### src/rtl/mem_arbiter.sv
// Arbitrates the single RAM port between icache and dcache: dcache priority with starvation guard.
// Optional completion counters are built when MEM_ARB_STATS_EN is defined.
module mem_arbiter #(
    parameter int unsigned STARVE_MAX = 4,
    parameter int unsigned ADDR_W     = 32
) (
    input  logic              CLK,
    input  logic              nRST,
    input  logic              iREN,
    input  logic [ADDR_W-1:0] iaddr,
    output logic              iwait,
    output logic [ADDR_W-1:0] iload,
    input  logic              dREN,
    input  logic              dWEN,
    input  logic [ADDR_W-1:0] daddr,
    input  logic [ADDR_W-1:0] dstore,
    output logic              dwait,
    output logic [ADDR_W-1:0] dload,
    output logic              ramREN,
    output logic              ramWEN,
    output logic [ADDR_W-1:0] ramaddr,
    output logic [ADDR_W-1:0] ramstore,
    input  logic [ADDR_W-1:0] ramload,
    input  logic [1:0]        ramstate,
    output logic              merr,
    output logic [31:0]       icount,
    output logic [31:0]       dcount
);

    typedef enum logic [1:0] {IDLE, DSERV, ISERV} state_e;
    typedef enum logic [1:0] {RAM_FREE, RAM_BUSY, RAM_ACCESS, RAM_ERROR} ramstate_e;

    localparam logic [3:0] STARVE_LIM = 4'(STARVE_MAX);

    state_e     state_q, state_d;
    logic [3:0] starve_cnt_q, starve_cnt_d;
    logic       i_done, d_done;
    logic       ipri;

    assign iload = ramload;
    assign dload = ramload;
    assign ipri  = iREN && (starve_cnt_q == STARVE_LIM);

    // NOTE: every output gets a default before the case so no path can infer a latch.
    always_comb begin
        state_d  = state_q;
        iwait    = 1'b1;
        dwait    = 1'b1;
        ramREN   = 1'b0;
        ramWEN   = 1'b0;
        ramaddr  = '0;
        ramstore = '0;
        merr     = 1'b0;
        i_done   = 1'b0;
        d_done   = 1'b0;
        unique case (state_q)
            IDLE: begin
                if (ipri)              state_d = ISERV;
                else if (dREN || dWEN) state_d = DSERV;
                else if (iREN)         state_d = ISERV;
            end
            DSERV: begin
                ramaddr  = daddr;
                ramstore = dstore;
                if (!dREN && !dWEN) begin
                    state_d = IDLE;
                end else begin
                    ramWEN = dWEN;
                    ramREN = dREN && !dWEN;
                    if (ramstate == RAM_ACCESS) begin
                        dwait   = 1'b0;
                        d_done  = 1'b1;
                        state_d = IDLE;
                    end else if (ramstate == RAM_ERROR) begin
                        merr    = 1'b1;
                        state_d = IDLE;
                    end
                end
            end
            ISERV: begin
                ramaddr = iaddr;
                if (!iREN) begin
                    state_d = IDLE;
                end else begin
                    ramREN = 1'b1;
                    if (ramstate == RAM_ACCESS) begin
                        iwait   = 1'b0;
                        i_done  = 1'b1;
                        state_d = IDLE;
                    end else if (ramstate == RAM_ERROR) begin
                        merr    = 1'b1;
                        state_d = IDLE;
                    end
                end
            end
            default: state_d = IDLE;
        endcase
    end

    // Counts dcache wins while the icache keeps waiting; any icache gap restarts the count.
    always_comb begin
        starve_cnt_d = starve_cnt_q;
        if (i_done || !iREN)
            starve_cnt_d = '0;
        else if (d_done && starve_cnt_q < STARVE_LIM)
            starve_cnt_d = starve_cnt_q + 4'd1;
    end

    // NOTE: sequential state uses non-blocking assignments so all flops update together.
    always_ff @(posedge CLK or negedge nRST) begin
        if (!nRST) begin
            state_q      <= IDLE;
            starve_cnt_q <= '0;
        end else begin
            state_q      <= state_d;
            starve_cnt_q <= starve_cnt_d;
        end
    end

`ifdef MEM_ARB_STATS_EN
    logic [31:0] icount_q, icount_d, dcount_q, dcount_d;

    always_comb begin
        icount_d = icount_q;
        dcount_d = dcount_q;
        if (i_done && icount_q != 32'hFFFF_FFFF) icount_d = icount_q + 32'd1;
        if (d_done && dcount_q != 32'hFFFF_FFFF) dcount_d = dcount_q + 32'd1;
    end

    always_ff @(posedge CLK or negedge nRST) begin
        if (!nRST) begin
            icount_q <= '0;
            dcount_q <= '0;
        end else begin
            icount_q <= icount_d;
            dcount_q <= dcount_d;
        end
    end

    assign icount = icount_q;
    assign dcount = dcount_q;
`else
    assign icount = '0;
    assign dcount = '0;
`endif

endmodule

### config.mk
export PLATFORM = asap7
export DESIGN_NAME = mem_arbiter
export DESIGN_NICKNAME = d
export VERILOG_FILES = /design/src/rtl/mem_arbiter.sv
export SDC_FILE = /design/constraint.sdc
export NUM_CORES = 1
export LEC_CHECK = 0
export BUFFER_PORTS_ARGS = -buffer_cell BUFx2_ASAP7_75t_R
export CAP_MARGIN = 20
export CORE_AREA = 1 1 10.3 10.5
export CORNER = BC
export DETAILED_ROUTE_END_ITERATION = 6
export DIE_AREA = 0 0 11.3 11.5
export PLACE_DENSITY = 0.91
export SETUP_SLACK_MARGIN = 10.0
export SYNTH_ARGS = -nofsm -noshare
export SYNTH_HDL_FRONTEND = slang
export SYNTH_SLANG_ARGS = --single-unit
### constraint.sdc
# times in ps, capacitances in fF
create_clock -name CLK -period 425 [get_ports CLK]
set_input_delay 21.25 -clock CLK [delete_from_list [all_inputs] [get_ports CLK]]
set_output_delay 21.25 -clock CLK [all_outputs]
set_load 5 [all_outputs]
==> results of run 1 <==
cell usage in the layout (no fill, tap or decap), types with 2 or more instances in the layout:
cell	netlist	final
OA21x2	4	4
AND4x1	2	2
DFFASRHQNx1	6	6
AND3x2	2	2
AND3x1	36	36
AO21x1	2	2
TIELOx1	1	64
OAI21x1	2	2
BUFx2	142	175
AO22x1	33	33
TIEHIx1	1	6
NOR2x1	2	2
NAND2x1	4	4
INVx1	8	8
OR4x1	2	2
AND2x2	3	3
cell families after synthesis:
kind of cell | after synthesis | share of synthesized area [%]
simple gates | 56 | 22.2
buf+inv | 152 | 45.5
flops | 6 | 9.48
other cells | 2 | 0.365
compound gates | 43 | 22.4
through the flow:
| step | std cells | total power, mW | setup slack, ps | hold WS (ps) |
|---|---|---|---|---|
| after floorplan | 327 | 0.163 | 267 | 4.35 |
| after global placement | 424 | 0.164 | 198 | 26.0 |
| after detailed placement | 424 | 0.165 | 195 | 25.9 |
| after CTS | 428 | 0.182 | 165 | 1.75 |
| after global routing | 428 | 0.188 | 157 | 2.22 |
| final | 428 | 0.182 | 166 | 1.56 |
cells in the mapped netlist:
| master | instances | area (sq um) |
|---|---|---|
| AND2x2 | 3 | 0.262 |
| AND3x1 | 36 | 3.15 |
| AND3x2 | 2 | 0.204 |
| AND4x1 | 2 | 0.204 |
| AND5x2 | 1 | 0.292 |
| AO21x1 | 2 | 0.175 |
| AO22x1 | 33 | 4.33 |
| AO32x1 | 1 | 0.117 |
| BUFx2 | 142 | 10.4 |
| BUFx6f | 1 | 0.146 |
| DFFASRHQNx1 | 6 | 2.27 |
| INVx1 | 8 | 0.350 |
| INVx3 | 1 | 0.0729 |
| NAND2x1 | 4 | 0.350 |
| NAND3x1 | 1 | 0.160 |
| NOR2x1 | 2 | 0.175 |
| OA211x2 | 1 | 0.117 |
| OA21x2 | 4 | 0.408 |
| OAI21x1 | 2 | 0.233 |
| OR2x4 | 1 | 0.117 |
| OR3x1 | 1 | 0.0875 |
| OR4x1 | 2 | 0.204 |
| OR5x1 | 1 | 0.117 |
| TIEHIx1 | 1 | 0.0437 |
| TIELOx1 | 1 | 0.0437 |
worst register-to-register path: stages, from the launching register on:
cell and delay [ps]:
DFFASRHQNx1 62, INVx3 39, AND5x2 40, AO21x1 16, AND3x2 20
report_power, final:
group / leakage [nW] / internal (mW) / switching (mW) / total [mW]
registers: 0.623 / 0.0141 / 0.00172 / 0.0158
clock network: 0.130 / 0.00938 / 0.00782 / 0.0172
logic: 14.6 / 0.0549 / 0.0944 / 0.149
total: 15.3 / 0.0784 / 0.104 / 0.182
timing repair:
action                                 4_1_cts  5_1_grt
endpoints found under the hold margin        6        0
hold buffers                                 1        0
gates resized for setup                      0        0
area by class of cell:
class	instances	area, sq um
repair buffers	173	12.6
tie cells	70	3.06
clock buffers	3	0.219
flip-flops and latches	6	2.27
multi-input cells	99	10.7
well taps	68	1.98
inverters	9	0.423
fillers	381	53.5
state kept, by name (all words and copies together), names as in the netlist:
register	cells
starve_cnt_q	4
state_q	2
worst paths after layout:
check	end	slack [ps]	from
worst max-delay path	merr	166	state_q[0]
max in group asynchronous	state_q[1]	412	nRST
worst min register to register	starve_cnt_q[3]	49	starve_cnt_q[3]
worst min-delay path	starve_cnt_q[1]	2	nRST
min in group CLK	starve_cnt_q[3]	14	iREN
worst max register to register	starve_cnt_q[0]	235	state_q[0]
per-layer routing:
| layer | track usage, % | vias up |
|---|---|---|
| M6 | 1.96 | 0 |
| M1 | - | 888 |
| M7 | 0 | - |
| M5 | 4.31 | 49 |
| M4 | 7.83 | 149 |
| M2 | 10.6 | 1038 |
| M3 | 13.0 | 285 |
==> results.py, run 1 <==
metrics = {
    "outcome": {
        "status": "finished clean",
    },
    "route": {
        "vias": 2409,
        "wl_um": 846,
        "first_pass_iters": 2,
        "wire_per_inst_um": 1.98,
        "drc": 0,
        "ant_nets": 0,
        "drt-m2-wl_um": 214,
        "via_per_inst": 5.63,
        "top_layer_used": "M6",
        "wl_m4_um": 200,
        "route.m3.wl_um": 311,
        "drt_iter0_markers": 34,
    },
    "yosys": {
        "yosysWarnings": 1,
        "synth.distinct_cells": 25,
        "avgSynthCellArea_sq_um": 0.0926,
        "syn_inst": 259,
        "synth_seq_cells": 6,
        "seq_area_frac_synth_pct": 9.48,
        "syn_area_sq_um": 24.0,
    },
    "worst_hold_path": {
        "min-delay-path-class": "input pin to asynchronous set/reset pin",
    },
    "timing": {
        "fin_setup_tns_ps": 0,
        "finalClockSkew_ps": 1.00,
        "drv_slew": 0,
        "setup_violations": 0,
        "max_slew_margin_pct": 76.8,
        "finalCritPeriodShare_pct": 60.9,
        "period_minus_slack_ps": 259,
        "rsz0062_at_grt": "false",
        "fmax_mhz": 3860,
        "hold_viol": 0,
        "tightest_slew_ps": 74.3,
    },
    "critical_path": {
        "crit_path_start_kind": "flip-flop",
        "cpPeakStageDelay_ps": 62,
        "crit_slowest_cell": "DFFASRHQNx1",
        "r2r_cells": 4,
        "worstSetupPathType": "flip-flop to primary output",
        "required_ps": 404,
        "crit_fanout": 36,
        "critPathCaptureType": "primary output",
        "path_cells": "INVx3 > AND2x2 > AO22x1 > AND3x1 > BUFx2",
        "path_depth": 5,
        "crit_buf_inv": 2,
        "cp.arrival_ps": 238,
        "crit_family": "simple AND/OR/NAND/NOR gates",
    },
    "clock_network": {
        "cts_setup_buffers": 0,
        "tritoncts": "built",
        "cts_buffer_depth": 2,
        "h-tree-depth": 1,
        "clk_pin_slew_ps": 10,
        "clock_latency_ps": 26,
        "clock_sinks": 6,
        "cts_buffers": 3,
        "cts_root_buf": "BUFx2",
    },
    "die": {
        "core-area_sq_um": 84.8,
        "dieArea_sq_um": 130,
        "die_y_um": 11.5,
        "num_io_pins": 332,
        "rows": 34,
        "initial_core_util_pct": 28.3,
        "fp.dieW_um": 11.3,
    },
    "global_route": {
        "grt-ovfl-total": 0,
        "grt_pass1_vias": 2460,
        "groute.usage.overall_pct": 7.33,
        "grt_first_pass_wirelength_um": 1240,
        "grt_max_degree": 37,
    },
    "finish": {
        "syn_to_final_growth_pct": 30.5,
        "antenna_cells": 0,
        "fin_area_sq_um": 31.3,
        "drive_gt1_share_pct": 52.5,
        "utilization_pct": 36.9,
        "nets": 497,
    },
    "pwr": {
        "p_per_area_mw_per_mm2": 5830,
        "power_leakage_nw": 15.3,
        "ir_drop_uv": 1380,
    },
    "placement": {
        "hpwl_um": 763,
        "port_buffers": 171,
        "place_area_sq_um": 31.0,
        "place_congestion": 0.607,
    },
    "job": {
        "cap_violations": 0,
    },
}
(Power assumes the default switching activity.)
==> run 2, diff against run 1 <==
--- a/config.mk
+++ b/config.mk
@@ -5,13 +5,15 @@
 export SDC_FILE = /design/constraint.sdc
 export NUM_CORES = 1
 export LEC_CHECK = 0
+export ABC_AREA = 1
 export BUFFER_PORTS_ARGS = -buffer_cell BUFx2_ASAP7_75t_R
 export CAP_MARGIN = 20
-export CORE_AREA = 1 1 10.3 10.5
+export CORE_ASPECT_RATIO = 0.75
+export CORE_MARGIN = 1
+export CORE_UTILIZATION = 30
 export CORNER = BC
 export DETAILED_ROUTE_END_ITERATION = 6
-export DIE_AREA = 0 0 11.3 11.5
-export PLACE_DENSITY = 0.91
+export PLACE_DENSITY = 0.95
 export SETUP_SLACK_MARGIN = 10.0
 export SYNTH_ARGS = -nofsm -noshare
 export SYNTH_HDL_FRONTEND = slang
==> constraint.sdc (replaced) <==
# times in ps, capacitances in fF
create_clock -name CLK -period 270 [get_ports CLK]
set_input_delay 13.5 -clock CLK [delete_from_list [all_inputs] [get_ports CLK]]
set_output_delay 13.5 -clock CLK [all_outputs]
set_load 5 [all_outputs]
==> results.py, run 2 <==
metrics = {
    "outcome": {
        "status": "finished clean",
    },
    "placement": {
        "place_congestion": 0.554,
        "dp.cells": 419,
        "port_buffers": 171,
        "hpwl_um": 885,
    },
    "clock_network": {
        "cts_root_buf": "BUFx2",
        "clk_pin_slew_ps": 9,
        "clock_latency_ps": 26,
        "h-tree-depth": 1,
        "cts_buffer_depth": 2,
        "clock_sinks": 6,
        "tritoncts": "built",
        "hold_buffers": 2,
        "cts_setup_buffers": 0,
        "post_cts_resized": 0,
        "cts_buffers": 3,
    },
    "route": {
        "wire_per_inst_um": 2.32,
        "ant_nets": 0,
        "drt_iter0_markers": 25,
        "via_per_inst": 5.96,
        "drc": 0,
        "vias": 2525,
        "first_pass_iters": 2,
        "wl_um": 983,
    },
    "die": {
        "num_io_pins": 332,
        "dieArea_sq_um": 123,
        "fp.dieW_um": 12.5,
        "initial_core_util_pct": 31.4,
        "core-area_sq_um": 78.8,
        "die_y_um": 9.86,
        "rows": 28,
    },
    "timing": {
        "setup_violations": 0,
        "finalCritPeriodShare_pct": 90.5,
        "tightest_slew_ps": 76.3,
        "max_slew_margin_pct": 76.2,
        "fin_setup_tns_ps": 0,
        "period_minus_slack_ps": 244,
        "drv_slew": 0,
        "fmax_mhz": 4090,
        "hold_viol": 0,
        "rsz0062_at_grt": "false",
        "finalClockSkew_ps": 0.912,
    },
    "yosys": {
        "synth_area_leaders": "BUFx2, AO22x1, AND3x1",
        "synth_top_area_share_pct": 40.4,
        "async_reset_ff_share_pct": 100,
        "synth_area_leader_cell": "BUFx2",
        "syn_area_sq_um": 24.7,
        "synth_seq_cells": 6,
        "synth_ff_type": "DFFASRHQNx1",
        "seq_area_frac_synth_pct": 9.20,
        "syn_inst": 264,
        "avgSynthCellArea_sq_um": 0.0936,
        "synthTopCellsByCount": "BUFx2, AND3x1, AO22x1",
        "synth.distinct_cells": 25,
        "synth.most_common_cell": "BUFx2",
        "yosysWarnings": 1,
    },
    "critical_path": {
        "crit_path_start_kind": "flip-flop",
        "cp.arrival_ps": 231,
        "path_cells": "INVx3 > NOR2x2 > AND2x2 > OA211x2 > BUFx2",
        "reg2reg_slack_ps": 61,
        "r2r-start": "state_q[0]",
        "critPathCaptureType": "primary output",
        "r2r_cells": 6,
        "crit_slowest_cell": "DFFASRHQNx1",
        "timing.rr.end": "starve_cnt_q[1]",
        "cpPeakStageDelay_ps": 47,
        "worstSetupPathType": "flip-flop to primary output",
        "startpoint": "state_q[0]",
        "crit_fanout": 35,
        "required_ps": 257,
    },
    "finish": {
        "regMostFlops": "starve_cnt_q",
        "utilization_pct": 40.4,
        "multi_input_area_sq_um": 11.4,
        "nets": 505,
        "final_common_cell": "BUFx2",
        "final-instance-count-excl-fill": 424,
        "syn_to_final_growth_pct": 28.8,
        "reg.largest.list": "starve_cnt_q (4), state_q (2)",
        "largest_reg_flops": 4,
        "antenna_cells": 0,
        "nFillCells": 399,
        "register_area_sq_um": 2.27,
        "final_cell_mix": "BUFx2, TIELOx1, AND3x1",
        "drive_gt1_share_pct": 52.4,
    },
    "global_route": {
        "use_m2_pct": 14.2,
        "grtUsagem3_pct": 12.4,
        "grt_first_pass_wirelength_um": 1340,
        "m4_usage_pct": 5.07,
        "gr-max-usage-layer": "M2",
        "grt_max_degree": 36,
        "grt_pass1_vias": 2425,
        "grt-ovfl-total": 0,
        "groute.usage.overall_pct": 8.76,
    },
    "pwr": {
        "power_leakage_nw": 15.9,
        "ir_drop_uv": 6190,
        "p_per_area_mw_per_mm2": 22200,
    },
    "worst_hold_path": {
        "min-delay-path-class": "input pin to asynchronous set/reset pin",
    },
    "job": {
        "cap_violations": 0,
    },
}
-- run 2: worst max-delay path by stage --
stage,end,slack [ps],cells after the start
after global placement,merr,63,5
after CTS,merr,27,5
after detailed placement,merr,57,5
after global routing,merr,19,5
final,merr,26,5
after floorplan,ramaddr[0],120,5
-- run 2: power by group --
part / switching, mW / total [mW] / leakage (nW) / internal (mW)
Sequential: 0.00676 / 0.0363 / 0.623 / 0.0295
Combinational: 0.419 / 0.645 / 15.2 / 0.226
Clock: 0.0117 / 0.0264 / 0.130 / 0.0147
Total: 0.437 / 0.708 / 15.9 / 0.270
-- run 2: kinds of logic (layout without fill, tap and decap cells) --
group,count (synthesis),count (layout),synth area share (%)
flip-flops,6,6,9.20
buffers and inverters,153,189,44.4
AND/OR/NAND/NOR,61,61,24.5
other,2,70,0.354
AO/OA/AOI/OAI,42,42,21.5
-- run 2: metrics by stage --
step | power [mW] | worst slack, ps | hold WS (ps) | instance area, sq um
finish | 0.708 | 25.7 | 5.25 | 31.8
global route | 0.731 | 18.5 | 4.80 | 31.8
CTS | 0.711 | 27.2 | 5.39 | 31.8
detailed placement | 0.683 | 56.7 | 18.8 | 31.5
global placement | 0.676 | 62.5 | 17.0 | 31.5
floorplan | 0.586 | 120 | -3.40 | 27.7
-- run 2: worst max-delay path, delay by kind of cell (launching register included) --
kind	cells	cell delay, ps
DFF	1	47
and+or+nand+nor	2	76
buffers and inverters	2	53
AOI/OAI and AO/OA	1	22
-- run 2: cell type report --
type,count,share of cell area (%)
inverter,12,1.83
tie,70,9.62
multi-input combinational,103,35.7
sequential,6,7.14
clock buffer,3,0.687
tap,56,5.13
timing repair buffer,174,39.9
-- run 2: routing by layer --
layer | vias up | routed length [um]
M5 | 59 | 225
M2 | 1044 | 244
M7 | - | 0
M6 | 8 | 38
M1 | 890 | -
M3 | 299 | 316
M4 | 225 | 158
==> run 3, diff against run 2 <==
--- a/config.mk
+++ b/config.mk
@@ -8,12 +8,11 @@
 export ABC_AREA = 1
 export BUFFER_PORTS_ARGS = -buffer_cell BUFx2_ASAP7_75t_R
 export CAP_MARGIN = 20
-export CORE_ASPECT_RATIO = 0.75
-export CORE_MARGIN = 1
-export CORE_UTILIZATION = 30
+export CORE_AREA = 1 1 10.5 10.7
 export CORNER = BC
 export DETAILED_ROUTE_END_ITERATION = 6
-export PLACE_DENSITY = 0.95
+export DIE_AREA = 0 0 11.5 11.7
+export PLACE_DENSITY = 0.89
 export SETUP_SLACK_MARGIN = 10.0
 export SYNTH_ARGS = -nofsm -noshare
 export SYNTH_HDL_FRONTEND = slang
==> results.py, run 3 (synthesized netlist as in run 2, its figures left out) <==
metrics = {
    "finish": {
        "reg.largest.list": "starve_cnt_q (4), state_q (2)",
        "drive_gt1_share_pct": 52.4,
        "final-instance-count-excl-fill": 438,
        "regMostFlops": "starve_cnt_q",
        "nets": 505,
        "fin_area_sq_um": 32.3,
        "final_cell_mix": "BUFx2, TIELOx1, AND3x1",
        "syn_to_final_growth_pct": 30.5,
        "antenna_cells": 0,
        "largest_reg_flops": 4,
        "final_common_cell": "BUFx2",
    },
    "route": {
        "drc": 0,
        "route.m3.wl_um": 285,
        "via_per_inst": 5.69,
        "ant_nets": 0,
        "vias": 2491,
        "first_pass_iters": 3,
        "drt-m2-wl_um": 237,
        "wire_per_inst_um": 1.94,
        "wl_um": 848,
        "drt_iter0_markers": 20,
        "wl_m4_um": 150,
    },
    "placement": {
        "place_area_sq_um": 31.9,
        "port_buffers": 171,
        "place_congestion": 0.525,
        "hpwl_um": 758,
        "dp.cells": 433,
    },
    "pwr": {
        "pwr-share-seq_pct": 5.2,
        "ir_drop_uv": 4870,
        "comb_power_share_pct": 91.1,
        "p_per_area_mw_per_mm2": 21900,
        "power_leakage_nw": 15.9,
        "p_sw_mw": 0.434,
        "p_sw_share_pct": 61.6,
        "power_frac_clock_pct": 3.7,
        "power_mw": 0.705,
        "p_int_mw": 0.270,
    },
    "critical_path": {
        "required_ps": 257,
        "cpPeakStageDelay_ps": 47,
        "cp.arrival_ps": 227,
        "crit_family": "simple AND/OR/NAND/NOR gates",
        "crit_fanout": 35,
        "crit_buf_inv": 2,
        "critPathCaptureType": "primary output",
        "crit_slowest_cell": "DFFASRHQNx1",
        "path_cells": "INVx3 > NOR2x2 > AND2x2 > OA211x2 > BUFx2",
        "worstSetupPathType": "flip-flop to primary output",
        "crit_path_start_kind": "flip-flop",
    },
    "clock_network": {
        "cts_buffer_depth": 2,
        "tritoncts": "built",
        "cts_root_buf": "BUFx2",
        "cts_buffers": 3,
        "post_cts_resized": 0,
        "clock_sinks": 6,
        "clock_latency_ps": 26,
        "clk_pin_slew_ps": 9,
        "h-tree-depth": 1,
        "cts_setup_buffers": 0,
    },
    "die": {
        "die_y_um": 11.7,
        "num_io_pins": 332,
        "initial_core_util_pct": 27.7,
        "rows": 35,
        "dieArea_sq_um": 135,
        "core-area_sq_um": 89.3,
        "fp.dieW_um": 11.5,
    },
    "timing": {
        "max_slew_margin_pct": 75.6,
        "fmax_mhz": 4150,
        "fin_setup_tns_ps": 0,
        "rsz0062_at_grt": "false",
        "setup_violations": 0,
        "drv_slew": 0,
        "period_minus_slack_ps": 241,
        "finalClockSkew_ps": 1.59,
        "tightest_slew_ps": 78.2,
        "hold_viol": 0,
        "finalCritPeriodShare_pct": 89.2,
    },
    "outcome": {
        "status": "finished clean",
    },
    "global_route": {
        "grt_pass1_vias": 2471,
        "groute.usage.overall_pct": 6.90,
        "grt-ovfl-total": 0,
        "grt_first_pass_wirelength_um": 1230,
        "grt_max_degree": 36,
    },
    "job": {
        "cap_violations": 0,
    },
    "worst_hold_path": {
        "min-delay-path-class": "input pin to asynchronous set/reset pin",
    },
}
-- run 3: cell counts in the layout (fill, tap and decap cells not counted) --
No cell type changed its count.
-- run 3: worst paths after layout --
| check | start | end | slack (ps) | cells past startpoint |
|---|---|---|---|---|
| max | state_q[0] | merr | 29 | 5 |
| min | nRST | starve_cnt_q[0] | 5 | 3 |
| max reg2reg | state_q[0] | starve_cnt_q[2] | 67 | 6 |
| min reg2reg | starve_cnt_q[2] | starve_cnt_q[2] | 45 | 1 |
| max in group asynchronous | nRST | starve_cnt_q[3] | 253 | 3 |
| min in group CLK | ramstate[1] | state_q[1] | 13 | 4 |
-- run 3: metal layers --
layer	vias to the layer above	part of all wire, %	track usage [%]
M6	0	1.3	0.976
M5	29	19	6.04
M7	-	0	0
M2	1068	28	12.8
M1	890	-	-
M3	279	34	10.6
M4	225	18	4.85
-- run 3: repair_timing --
| action | in CTS | in global routing |
|---|---|---|
| endpoints found under the hold margin | 6 | 0 |
| hold buffers | 2 | 0 |
| endpoints found under the setup margin | 0 | 0 |
-- run 3: power by group through the flow --
stage,registers [mW],clock network (mW),logic [mW]
2_1_floorplan,0.0345,0,0.551
3_3_place_gp,0.0365,0,0.638
3_5_place_dp,0.0367,0,0.643
4_1_cts,0.0363,0.0267,0.645
5_1_grt,0.0366,0.0279,0.666
6_report,0.0364,0.0262,0.642
-- run 3: area by class of cell --
type / instances / area (sq um)
well taps: 70 / 2.04
flip-flops and latches: 6 / 2.27
inverters: 12 / 0.583
fillers: 428 / 57.1
tie cells: 70 / 3.06
multi-input cells: 103 / 11.4
repair buffers: 174 / 12.7
clock buffers: 3 / 0.219
-- run 3: stage by stage --
stage / utilization (%) / setup slack, ps / hold WS, ps
global route: 36.1 / 20.4 / 4.65
detailed placement: 35.7 / 56.3 / 18.2
global placement: 35.7 / 62.9 / 17.1
floorplan: - / 120 / -3.40
CTS: 36.1 / 29.5 / 4.49
finish: 36.1 / 29.2 / 4.89
-- run 3: worst min-delay path, stage by stage --
cell	delay, ps
BUFx2	10
BUFx2	11
BUFx2	18
